===== config.mk =====
export PLATFORM = ihp-sg13g2
export DESIGN_NAME = alu_cmd_issuer
export DESIGN_NICKNAME = d
export VERILOG_FILES = /design/src/rtl/alu_cmd_issuer.sv
export SDC_FILE = /design/constraint.sdc
export NUM_CORES = 1
export LEC_CHECK = 0
export BUFFER_PORTS_ARGS = -buffer_cell sg13g2_buf_2
export CAP_MARGIN = 10
export CORE_ASPECT_RATIO = 1.5
export CORE_UTILIZATION = 48
export DETAILED_ROUTE_END_ITERATION = 7
export HOLD_SLACK_MARGIN = 0.12
export MAX_ROUTING_LAYER = Metal4
export PLACE_DENSITY = 0.85
export SYNTH_ARGS = -nofsm -noshare
export SYNTH_HDL_FRONTEND = slang
export SYNTH_SLANG_ARGS = --single-unit

===== constraint.sdc =====
create_clock -name clk -period 4 [get_ports clk]
set_clock_uncertainty 0.1 [all_clocks]
set_input_delay 0.2 -clock clk [delete_from_list [all_inputs] [get_ports clk]]
set_output_delay 0.2 -clock clk [all_outputs]
set_load 0.01 [all_outputs]

===== src/rtl/alu_cmd_issuer.sv =====
// Command issuer for a combinational 32-bit ALU: accepts tagged commands, waits a settle window, returns tagged results.
// Optional: define ALU_FLAGS_EN to add rsp_zero/rsp_neg flag outputs.
module alu_cmd_issuer #(
  parameter int SETTLE_CYCLES = 2,
  parameter int TAG_W         = 4
) (
  input  logic             clk,
  input  logic             rst,
  input  logic             cmd_valid,
  output logic             cmd_ready,
  input  logic [3:0]       cmd_opcode,
  input  logic [31:0]      cmd_a,
  input  logic [31:0]      cmd_b,
  input  logic [TAG_W-1:0] cmd_tag,
  output logic [3:0]       alu_opcode,
  output logic [31:0]      alu_operand1,
  output logic [31:0]      alu_operand2,
  input  logic [31:0]      alu_result,
  input  logic             alu_carry_out,
  input  logic [63:0]      alu_product,
  output logic             rsp_valid,
  input  logic             rsp_ready,
  output logic [TAG_W-1:0] rsp_tag,
  output logic [63:0]      rsp_data,
  output logic             rsp_carry,
  output logic             busy,
  output logic [15:0]      cmd_count
`ifdef ALU_FLAGS_EN
  ,
  output logic             rsp_zero,
  output logic             rsp_neg
`endif
);

  localparam logic [3:0] OP_ADD  = 4'd0;
  localparam logic [3:0] OP_SUB  = 4'd1;
  localparam logic [3:0] OP_MUL  = 4'd2;
  localparam logic [3:0] OP_INCR = 4'd3;
  localparam logic [3:0] OP_DECR = 4'd4;

  generate
    if (SETTLE_CYCLES < 1 || SETTLE_CYCLES > 15) begin : g_bad_settle
      $error("alu_cmd_issuer: SETTLE_CYCLES must be in 1..15");
    end
  endgenerate

  typedef enum logic [1:0] {IDLE, SETTLE, RESP} state_t;

  state_t     state;
  logic [3:0] settle_cnt;

  assign cmd_ready = (state == IDLE);
  assign busy      = (state != IDLE);

  // Carry and upper product bits are stale for unrelated opcodes, so mask them here.
  logic        is_mul, is_arith;
  logic [63:0] cap_data;
  logic        cap_carry;

  always_comb begin
    is_mul   = (alu_opcode == OP_MUL);
    is_arith = (alu_opcode == OP_ADD) || (alu_opcode == OP_SUB) ||
               (alu_opcode == OP_INCR) || (alu_opcode == OP_DECR);
    cap_data  = is_mul ? alu_product : {32'b0, alu_result};
    cap_carry = is_arith ? alu_carry_out : 1'b0;
  end

`ifdef ALU_FLAGS_EN
  logic cap_zero, cap_neg;
  always_comb begin
    cap_zero = is_mul ? (cap_data == 64'b0) : (cap_data[31:0] == 32'b0);
    cap_neg  = is_mul ? cap_data[63] : cap_data[31];
  end
`endif

  always_ff @(posedge clk or posedge rst) begin
    if (rst) begin
      state        <= IDLE;
      settle_cnt   <= '0;
      alu_opcode   <= '0;
      alu_operand1 <= '0;
      alu_operand2 <= '0;
      rsp_valid    <= 1'b0;
      rsp_tag      <= '0;
      rsp_data     <= '0;
      rsp_carry    <= 1'b0;
      cmd_count    <= '0;
`ifdef ALU_FLAGS_EN
      rsp_zero     <= 1'b0;
      rsp_neg      <= 1'b0;
`endif
    end else begin
      case (state)
        IDLE: begin
          if (cmd_valid) begin
            alu_opcode   <= cmd_opcode;
            alu_operand1 <= cmd_a;
            alu_operand2 <= cmd_b;
            rsp_tag      <= cmd_tag;
            settle_cnt   <= 4'(SETTLE_CYCLES - 1);
            state        <= SETTLE;
          end
        end
        SETTLE: begin
          if (settle_cnt == 4'd0) begin
            rsp_data  <= cap_data;
            rsp_carry <= cap_carry;
`ifdef ALU_FLAGS_EN
            rsp_zero  <= cap_zero;
            rsp_neg   <= cap_neg;
`endif
            rsp_valid <= 1'b1;
            state     <= RESP;
          end else begin
            settle_cnt <= settle_cnt - 4'd1;
          end
        end
        RESP: begin
          if (rsp_ready) begin
            rsp_valid <= 1'b0;
            cmd_count <= cmd_count + 16'd1;
            state     <= IDLE;
          end
        end
        default: state <= IDLE;
      endcase
    end
  end

endmodule


# Word-level counts from Yosys, hierarchy flattened
# Index checks and enable logic that the tools add are counted.
dict set report classes {
  add_sub_neg 2
  multipliers 0
  div_mod_pow 0
  order_cmp 0
  n_eq_ne 10
  shift 0
  n_mux 12
  bitwise_logic 0
  reduce_logical 15
}
# op n
set ops {}
lappend ops {{64-bit two-way mux} 1}
lappend ops {{16-bit by 1-bit adder with 16-bit output, second input constant} 1}
lappend ops {{3-bit AND reduction} 3}
lappend ops {{4-bit by 2-bit equality test with 1-bit output, second input constant} 2}
lappend ops {{4-bit zero test} 2}
lappend ops {{4-bit two-way mux} 2}
lappend ops {{2-bit inequality test, second input constant} 4}
lappend ops {{4-bit case mux with 2 select lines} 1}
lappend ops {{2-bit two-way mux} 3}
lappend ops {{2-bit case mux with 3 select lines} 1}
lappend ops {{2-bit AND reduction} 3}
lappend ops {{2-bit nonzero test} 3}
lappend ops {{4-bit by 1-bit equality test with 1-bit output, second input constant} 1}
lappend ops {{4-bit by 3-bit equality test with 1-bit output, second input constant} 1}
lappend ops {{4-bit by 1-bit subtractor with 4-bit output, second input constant} 1}
lappend ops {{1-bit logical OR} 3}
lappend ops {{1-bit two-way mux} 3}
lappend ops {{2-bit by 1-bit equality test with 1-bit output, second input constant} 1}
lappend ops {{2-bit equality test, second input constant} 1}
lappend ops {{2-bit zero test} 1}
lappend ops {{1-bit case mux with 2 select lines} 1}
dict set report word_totals {
  register_bits 160
  latch_bits 0
  ramBits 0
  romBits 0
  output_inout_bits 156
  wordCells 49
  n_memories 0
}

# Depth between registers and ports, before layout
# Gate-level depths: netlist of run 1.
dict set report depth {
  word_depth 5
  mapped_depth 7
  mapped_depth_nobuf 4
}

# Worst setup path after synthesis of run 1
# OpenSTA, ideal clock, no wires.
dict set report synth_timing {
  path_type {reg-to-reg}
  from {register state[1]}
  to {register cmd_count[14]}
  setup_ns 0.125
  arrival_time_ns 0.942
  required_time_ns 3.775
  slack_ns 2.833
  path_stages_with_launch 7
  path_buffers 2
  cell_sequence {dfrbpq_1 -> nand3b_1 -> buf_4 -> or4_1 -> buf_4 -> nor4_1 -> xor2_1}
}
dict set report synth_via {
  elab_chain_cells 2
}
# item line
set synth_lines {}
lappend synth_lines {{start, declared} 49} ;# state_t state;
lappend synth_lines {{start signal, assigned} 78} ;# state <= IDLE;
lappend synth_lines {{start signal, assigned} 101} ;# state <= SETTLE;
lappend synth_lines {{start signal, assigned} 113} ;# state <= RESP;
lappend synth_lines {{2-bit equality test} 93} ;# case (state)
lappend synth_lines {{2-bit AND reduction (no line)} n/a}
lappend synth_lines {{end signal, assigned} 121} ;# cmd_count <= cmd_count + 16'd1;
lappend synth_lines {{end, declared} 27} ;# output logic [15:0] cmd_count
# Every way passes these cells.
# A chain may end at the register's enable or synchronous reset.

# Worst setup path after layout of run 1
dict set report layout_timing {
  from {register alu_opcode[0]}
  to {register rsp_data[15]}
}
dict set report layout_via {
  elab_chain_cells 2
}
# item line
set layout_lines {}
lappend layout_lines {{start, declared} 15} ;# output logic [3:0] alu_opcode,
lappend layout_lines {{start signal, assigned} 96} ;# alu_opcode <= cmd_opcode;
lappend layout_lines {{4-bit by 2-bit equality test with 1-bit output} 61} ;# is_mul = (alu_opcode == OP_MUL);
lappend layout_lines {{64-bit two-way mux} 64} ;# cap_data = is_mul ? alu_product : {32'b0, alu_result};
lappend layout_lines {{end signal, assigned} 106} ;# rsp_data <= cap_data;
lappend layout_lines {{end, declared} 24} ;# output logic [63:0] rsp_data,
# Every way passes these cells.

==> results.yml, run 1 <==
status:
  status: "finished, violations left"
  violations: "fanout limit"
place:
  finalWeightedCongestion: 0.786
  portBuffers: 328
  place_inst: 858
  dpl-instance-area_mm2: 0.0153
  dp_hpwl_mm: 23.4
sta:
  drv_slew: 0
  fmax_mhz: 446
  finalHoldViolCount: 0
  rsz0062_at_grt: "no"
  relSlewSlack_pct: 85.0
  period_minus_slack_ns: 2.24
  finalSetupViolCount: 0
  worst_slew_pin_slew_ns: 0.376
  period_share_pct: 56.0
  fin_tns_setup_ns: 0
  drv_fanout: 1
worst_setup_path:
  cp.arrival_ns: 2.37
  worst-setup-path-type: "flop to flop"
  required_ns: 4.13
  rr_worst_depth: 8
  crit_fanout: 8
  worstSetupEndpointType: "flop"
  crit_path_start_kind: "flop"
synthesis:
  synth_fp_nets: 670
  synthCells: 497
  syn-cell-area_mm2: 0.0122
  seq_area_frac_synth_pct: 64.4
  yosys_register_bits: 160
  netlist.top_cell.by_area: "dfrbpq_1"
  synth_area_leaders: "dfrbpq_1 64%, mux2_1 20%, nand2_1 4.5%, o21ai_1 2.7%, buf_4 1.8%"
  synth_top_area_share_pct: 64.4
  ys_warn_count: 1
  avgSynthCellArea_um2: 24.5
  ys_types: 25
finish:
  drive_gt1_share_pct: 35.1
  finalCoreUtilization_pct: 78.3
  fillers: 759
  area_growth_pct: 60.7
  diodes: 0
  final_area_mm2: 0.0196
  multi_input_area_mm2: 0.00396
  nets: 1254
  instances_no_fill: 1079
  seqCellArea_mm2: 0.00784
clock_network:
  cts_tree: "built"
  h-tree-depth: 5
  cts_root_buffer: "buf_8"
  cts_resized: 0
  cts_setup_buffers: 0
  clk_pin_slew_ns: 0.03
  insertion_delay_ns: 0.36
  cts_sinks: 160
  clockBufferDepth: 3
  cts_hold_buffers: 172
  cts_buffers: 49
power:
  ir_drop_mv: 4.19
  p_leak_nw: 584
  p_comb_share_pct: 27.1
  seqPwrFrac_pct: 48.3
  p_sw_share_pct: 24.3
  p_int_mw: 5.34
  pwr-share-clk_pct: 24.6
  p_sw_mw: 1.72
  power.density_mw_per_mm2: 361
grt:
  metal4_usage_pct: 1.46
  metal3_usage_pct: 17.1
  use_metal2_pct: 37.2
  grt_max_degree: 17
  grt.busiest_layer: "Metal2"
  antenna_found_initial: 0
  grt_pass1_vias: 6727
  grt_overflow: 0
  grtUsageTotal_pct: 18.5
  grt_pass1_wl_mm: 55.5
route:
  num_vias: 6472
  drtIter0Drc: 496
  vias_per_cell: 6.00
  wire_per_inst_um: 35.3
  wl_mm: 38.1
  first_pass_iters: 5
  drc: 0
  ant_nets: 0
hold_path:
  min_path_type: "flop to flop"
  hold_depth: 1
floorplan:
  dieHeight_um: 230
  coreArea_mm2: 0.0250
  die_w_um: 165
  rows: 51
  n_tap_cell: 0
  die_area_mm2: 0.0380
  start_util_pct: 48.8
  ioPinCount: 329
run:
  maxCapViolations: 0
==> synth_stat cells <==
cell / count
xor2_1: 6
nor3_1: 5
nor2_1: 7
nand2b_1: 5
nand2_1: 76
or4_1: 1
nand4_1: 1
buf_4: 15
xnor2_1: 10
mux2_1: 137
and4_1: 1
nor4_1: 2
a21oi_1: 2
nor4_2: 1
buf_1: 6
nand3_1: 5
inv_1: 7
buf_8: 1
dfrbpq_1: 160
nor2b_2: 1
nand3b_1: 2
buf_2: 7
a221oi_1: 1
o21ai_1: 36
and2_1: 2
==> placed cells by master, fill, tap and decap left out <==
| cell | Yosys | routed |
|---|---|---|
| dlygate4sd3_1 | 0 | 172 |
| mux2_1 | 137 | 137 |
| a221oi_1 | 1 | 1 |
| xnor2_1 | 10 | 10 |
| nand4_1 | 1 | 1 |
| dfrbpq_1 | 160 | 160 |
| nor2b_2 | 1 | 1 |
| a21oi_1 | 2 | 2 |
| nor2_1 | 7 | 7 |
| buf_2 | 7 | 328 |
| nand3_1 | 5 | 5 |
| inv_1 | 7 | 7 |
| and4_1 | 1 | 1 |
| nor4_2 | 1 | 1 |
| nand3b_1 | 2 | 2 |
| buf_1 | 6 | 62 |
| buf_8 | 1 | 33 |
| buf_16 | 0 | 16 |
| and2_1 | 2 | 2 |
| nand2b_1 | 5 | 5 |
| nor4_1 | 2 | 2 |
| o21ai_1 | 36 | 36 |
| or4_1 | 1 | 1 |
| xor2_1 | 6 | 6 |
| nor3_1 | 5 | 5 |
| nand2_1 | 76 | 76 |
==> final timing paths <==
| path | from | end | slack [ns] |
|---|---|---|---|
| worst max-delay path | alu_opcode[0] | rsp_data[15] | 1.76 |
| worst min-delay path | cmd_count[15] | cmd_count[15] | 0.17 |
| worst max register to register | alu_opcode[0] | rsp_data[15] | 1.76 |
| worst min register to register | cmd_count[15] | cmd_count[15] | 0.17 |
| max in group asynchronous | rst | alu_operand2[22] | 2.11 |
| min in group asynchronous | rst | cmd_count[9] | 0.49 |
==> state kept, by name, summed over array words and instances, names as in the netlist <==
name,cells
rsp_carry,1
alu_opcode,4
rsp_data,64
settle_cnt,4
cmd_count,16
state,2
rsp_valid,1
alu_operand1,32
rsp_tag,4
alu_operand2,32
==> worst max-delay path: stages, from the launching register on <==
cell and delay [ns]:
dfrbpq_1 0.21, nand2b_1 0.14, nor3_1 0.11, buf_1 0.21
buf_1 0.26, buf_1 0.27, mux2_1 0.22, dlygate4sd3_1 0.44
mux2_1 0.16
==> area by class of cell <==
cell class	count	share of cell area (%)
inverters	7	0.195
multi-input cells	301	20.2
repair buffers	562	31.9
flip-flops and latches	160	40.1
clock buffers	49	7.69
==> logic make-up (layout without fill, tap and decap cells) <==
family / Yosys count / in the layout / share of synthesized area, %
AOI/OAI and AO/OA: 39 / 39 / 2.95
xor gates and xnor gates: 16 / 16 / 1.91
buffers and inverters: 36 / 618 / 3.17
DFF: 160 / 160 / 64.4
muxes: 137 / 137 / 20.4
and+or+nand+nor: 109 / 109 / 7.21
==> power groups by stage <==
stage                     Sequential [mW]  Clock [mW]  Combinational [mW]
after global placement               3.37           0                1.63
after detailed placement             3.37           0                1.69
after floorplan                      3.49           0               0.788
after global routing                 3.46        1.80                2.03
after CTS                            3.37        1.71                1.83
final                                3.41        1.73                1.91
==> stage by stage <==
stage / setup slack (ns) / hold slack (ns) / power (mW)
CTS: 1.96 / 0.174 / 6.92
finish: 1.76 / 0.171 / 7.06
global route: 1.62 / 0.193 / 7.29
floorplan: 0.769 / 0.159 / 4.28
global placement: 2.17 / 0.169 / 5.00
detailed placement: 2.11 / 0.166 / 5.06
==> routing by layer <==
metal	routed length [µm]	part of all wire [%]
Metal2	21700	57
Metal5	0	0
Metal3	14200	37
Metal4	2220	5.8
Note: power is estimated with default switching activity, not from simulation.
==> run 2, diff against run 1 <==
Settings changed: CORE_UTILIZATION 48 to 44, PLACE_DENSITY 0.85 to 0.82.
Clock period 4 ns to 1.85 ns, I/O delays scaled along.
==> run 2 against run 1 <==
Against the previous run: the flow still finishes with violations (fanout limit); via count shrank 3.0%; sequential cell count is the same; count of clock-buffer cells in the layout did not move; hold slack better by 0.011 ns; routed wire length is 4.7% lower; sequential power is 120% higher; utilization decreased by 5.3 points; clock power grew 120%; sequential share of layout area down 0.48 points; critical path depth down 1; global-route usage is 2.2 points lower; combinational power grew 120%; highest routed layer unchanged.
==> results.yml, run 2 (synthesis gave the netlist of run 1 again) <==
power:
  ir_drop_mv: 8.92
  p_leak_nw: 691
  power.density_mw_per_mm2: 772
grt:
  antenna_found_initial: 0
  grt_pass1_vias: 6580
  grt_overflow: 0
  grt_max_degree: 17
  grt_pass1_wl_mm: 53.8
  grtUsageTotal_pct: 16.3
clock_network:
  cts_root_buffer: "buf_8"
  clk_pin_slew_ns: 0.03
  cts_buffers: 49
  cts_tree: "built"
  h-tree-depth: 5
  cts_sinks: 160
  cts_setup_buffers: 0
  clockBufferDepth: 3
  insertion_delay_ns: 0.36
sta:
  relSlewSlack_pct: 88.7
  drv_fanout: 1
  worst_slew_pin_slew_ns: 0.283
  finalSetupViolCount: 0
  rsz0062_at_grt: "no"
  period_minus_slack_ns: 1.68
  drv_slew: 0
  period_share_pct: 90.9
  fin_tns_setup_ns: 0
  fmax_mhz: 595
  finalHoldViolCount: 0
route:
  metal2_length_mm: 20.2
  ant_nets: 0
  routed-wl-metal4_mm: 1.64
  first_pass_iters: 4
  drtIter0Drc: 492
  num_vias: 6280
  wl_mm: 36.3
  drc: 0
  wl_metal3_mm: 14.5
  wire_per_inst_um: 33.1
  vias_per_cell: 5.71
finish:
  final_area_mm2: 0.0198
  final_cell_mix: "336 x buf_2, 178 x dlygate4sd3_1, 160 x dfrbpq_1"
  top_register: "rsp_data"
  drive_gt1_share_pct: 35.6
  nets: 1274
  finalCoreUtilization_pct: 73.0
  reg_top3: "rsp_data (64), alu_operand1 (32), alu_operand2 (32)"
  final_common_cell: "buf_2"
  largest_register_ffs: 64
  area_growth_pct: 62.6
  diodes: 0
floorplan:
  ioPinCount: 329
  coreArea_mm2: 0.0271
  die_w_um: 171
  start_util_pct: 44.9
  rows: 53
  n_tap_cell: 0
  dieHeight_um: 239
  die_area_mm2: 0.0408
worst_setup_path:
  worstReg2RegStart: "alu_opcode[0]"
  rr_worst_depth: 7
  slowest_delay_ns: 0.39
  worstSetupEndpointType: "flop"
  crit_path_start_kind: "flop"
  critPathTopFamily: "buffers and inverters"
  r2r-end: "rsp_data[14]"
  required_ns: 1.99
  reg2reg_slack_ns: 0.17
  path_buf_inv: 3
  cp.arrival_ns: 1.82
  slowest_stage: "dlygate4sd3_1"
  crit_fanout: 8
  cp_common_cell: "mux2_1"
  worst-setup-path-type: "flop to flop"
  cp_cell_sequence: "nand2b_1 -> nor3_2 -> buf_4 -> buf_2 -> mux2_1 -> dlygate4sd3_1 -> mux2_1"
hold_path:
  min_from: "rsp_data[34]"
  hold_depth: 2
  min_path_type: "flop to flop"
  holdPathEnd: "rsp_data[34]"
place:
  dpl-instance-area_mm2: 0.0154
  finalWeightedCongestion: 0.779
  portBuffers: 328
  dp_hpwl_mm: 22.9
status:
  status: "finished, violations left"
  violations: "fanout limit"
run:
  maxCapViolations: 0
## run 2: layout make-up
cell class	instances	area, µm²
Clock buffer	49	1500
Fill cell	987	7310
Inverter	7	39.9
Multi-Input combinational cell	301	3960
Sequential cell	160	7840
Timing Repair Buffer	582	6460
## run 2: worst max-delay path by stage
stage,startpoint,to,cells after the start
global route,alu_opcode[0],rsp_data[23],7
global placement,state[0],rsp_data[21],5
CTS,alu_opcode[0],rsp_data[15],7
finish,alu_opcode[0],rsp_data[14],7
detailed placement,state[0],rsp_data[30],5
floorplan,rst,alu_opcode[0],1
## run 2: where the power goes
part           internal (mW)  total, mW  switching [mW]
clock                   2.56       3.74            1.18
combinational           2.36       4.20            1.84
sequential              6.75       7.35           0.597
total                   11.7       15.3            3.62
## run 2: worst register-to-register path, delay by kind of cell, from the launching register on
kind / cells / stage delay [ns]
buffers and inverters: 3 / 0.72
flip-flops: 1 / 0.20
multiplexers: 2 / 0.32
AND/OR/NAND/NOR: 2 / 0.22
## run 2: metrics by stage
stage / hold WS [ns] / setup WS, ns / power, mW / cells
CTS: 0.157 / 0.0559 / 15.1 / 1099
finish: 0.182 / 0.169 / 15.3 / 1099
detailed placement: 0.153 / 0.409 / 11.0 / 872
global placement: 0.162 / 0.428 / 10.9 / 872
floorplan: 0.0735 / 0.0619 / 9.22 / 497
global route: 0.157 / 0.0357 / 15.9 / 1099
## run 2: timing repair
item                                    4_1_cts  5_1_grt
resized for setup                             0        6
hold buffers                                178        0
endpoints found under the hold margin       154        0
endpoints found under the setup margin        0       28
## run 2: metal layers
layer   vias to the layer above  track usage, %  part of all wire [%]
Metal5                        -               -                     0
Metal4                        0           0.895                   4.5
Metal3                      205            16.3                    40
Metal2                     3033            31.7                    56
Metal1                     3042               -                     -
==> run 3, diff against run 2 <==
Settings changed: PLACE_DENSITY 0.82 to default, PLACE_DENSITY_LB_ADDON from default to 0.3.
==> run 3 against run 2 <==
Against the previous run: the flow still finishes with violations (fanout limit); non-clock buffer count decreased by 11; maximum frequency decreased by 3.0%; critical path depth increased by 1; first-iteration DRC count decreased by 1.2%; routed wire length decreased by 4.8%; via count decreased by 1.7%; highest routed layer unchanged.
==> results.yml, run 3 (synthesis gave the netlist of run 1 again) <==
finish:
  instances_no_fill: 1088
  finalCoreUtilization_pct: 72.5
  diodes: 0
  reg_top3: "rsp_data (64), alu_operand1 (32), alu_operand2 (32)"
  drive_gt1_share_pct: 35.8
  fillers: 1014
  largest_register_ffs: 64
  area_growth_pct: 61.5
  final_common_cell: "buf_2"
  nets: 1263
  final_area_mm2: 0.0197
  final_cell_mix: "334 x buf_2, 172 x dlygate4sd3_1, 160 x dfrbpq_1"
  top_register: "rsp_data"
power:
  seqPwrFrac_pct: 48.6
  p_int_mw: 11.6
  p_sw_mw: 3.51
  p_leak_nw: 693
  ir_drop_mv: 7.91
  power.density_mw_per_mm2: 767
  p_sw_share_pct: 23.3
  p_comb_share_pct: 26.8
  total_power_mw: 15.1
  pwr-share-clk_pct: 24.6
worst_setup_path:
  worstSetupEndpointType: "flop"
  required_ns: 1.99
  path_buf_inv: 4
  slowest_stage: "dlygate4sd3_1"
  crit_fanout: 8
  slowest_delay_ns: 0.38
  crit_path_start_kind: "flop"
  cp.arrival_ns: 1.87
  worst-setup-path-type: "flop to flop"
  cp_cell_sequence: "nand2b_1 -> nor3_1 -> buf_2 -> buf_4 -> buf_4 -> mux2_1 -> dlygate4sd3_1 -> mux2_1"
  reg2reg_slack_ns: 0.12
  critPathTopFamily: "buffers and inverters"
sta:
  relSlewSlack_pct: 87.8
  fmax_mhz: 577
  setup_ws_ns: 0.117
  drv_slew: 0
  fin_tns_setup_ns: 0
  worst_slew_pin_slew_ns: 0.305
  finalSetupViolCount: 0
  drv_fanout: 1
  period_share_pct: 93.7
  finalHoldViolCount: 0
  rsz0062_at_grt: "no"
  holdWs_ns: 0.176
  period_minus_slack_ns: 1.73
route:
  vias_per_cell: 5.68
  wl_mm: 34.6
  wire_per_inst_um: 31.8
  routed-wl-metal4_mm: 1.48
  drtIter0Drc: 486
  ant_nets: 0
  wl_metal3_mm: 13.1
  drc: 0
  first_pass_iters: 4
  metal2_length_mm: 20.0
  num_vias: 6176
clock_network:
  cts_tree: "built"
  cts_sinks: 160
  insertion_delay_ns: 0.37
  clk_pin_slew_ns: 0.03
  clockBufferDepth: 3
  h-tree-depth: 5
  cts_root_buffer: "buf_8"
  cts_buffers: 49
floorplan:
  n_tap_cell: 0
  die_w_um: 171
  ioPinCount: 329
  rows: 53
  dieHeight_um: 239
  coreArea_mm2: 0.0271
  die_area_mm2: 0.0408
  start_util_pct: 44.9
run:
  maxCapViolations: 0
place:
  place_inst: 867
  dpl-instance-area_mm2: 0.0153
  finalWeightedCongestion: 0.762
  dp_slack_ns: 0.438
  dp_hpwl_mm: 23.7
  portBuffers: 328
status:
  violations: "fanout limit"
  status: "finished, violations left"
hold_path:
  min_path_type: "primary input to flop"
grt:
  grt_pass1_wl_mm: 50.5
  grt_overflow: 0
  grt_max_degree: 17
  antenna_found_initial: 0
  grtUsageTotal_pct: 15.4
  grt_pass1_vias: 6326
==> run 3: cell types whose count changed in the layout (fill, tap and decap cells not counted), sizes merged <==
cell / change
buf: -5
dlygate4sd3: -6
==> run 3: repair_timing <==
item	CTS	global route
setup endpoints to repair	0	13
gates resized for setup	0	3
endpoints found under the hold margin	162	0
hold buffers	172	0
setup buffers	0	0
==> run 3: per-layer routing <==
metal	global-route usage (%)	up-vias	share of wire [%]
Metal1	-	3026	-
Metal2	31.0	2950	58
Metal3	14.4	200	38
Metal4	0.874	0	4.3
Metal5	-	-	0
==> run 3: final timing paths <==
kind	from	end	cells after the start
setup / recovery	alu_opcode[0]	rsp_data[17]	8
hold / removal	alu_product[54]	rsp_data[54]	4
setup reg to reg	alu_opcode[0]	rsp_data[17]	8
hold reg to reg	rsp_data[33]	rsp_data[33]	2
max in group asynchronous	rst	alu_operand2[24]	6
min in group asynchronous	rst	settle_cnt[1]	4
==> run 3: worst register-to-register path, delay by kind of cell (launching register included) <==
kind                   cells  stage delay, ns
buffers and inverters      4            0.81
multiplexers               2            0.30
AND/OR/NAND/NOR            2            0.20
flip-flops                 1            0.19
==> run 3: layout make-up <==
| class | count | area [µm²] | share of cell area [%] |
|---|---|---|---|
| Timing Repair Buffer | 571 | 6330 | 32.2 |
| Multi-Input combinational cell | 301 | 3960 | 20.1 |
| Clock buffer | 49 | 1500 | 7.65 |
| Inverter | 7 | 39.9 | 0.203 |
| Sequential cell | 160 | 7840 | 39.8 |
==> run 3: power groups by stage <==
stage / Combinational (mW) / Clock (mW) / Sequential (mW)
after floorplan: 1.70 / 0 / 7.52
after global placement: 3.58 / 0 / 7.30
after detailed placement: 3.65 / 0 / 7.33
after CTS: 3.98 / 3.74 / 7.31
after global routing: 4.32 / 3.91 / 7.45
final: 4.04 / 3.72 / 7.33
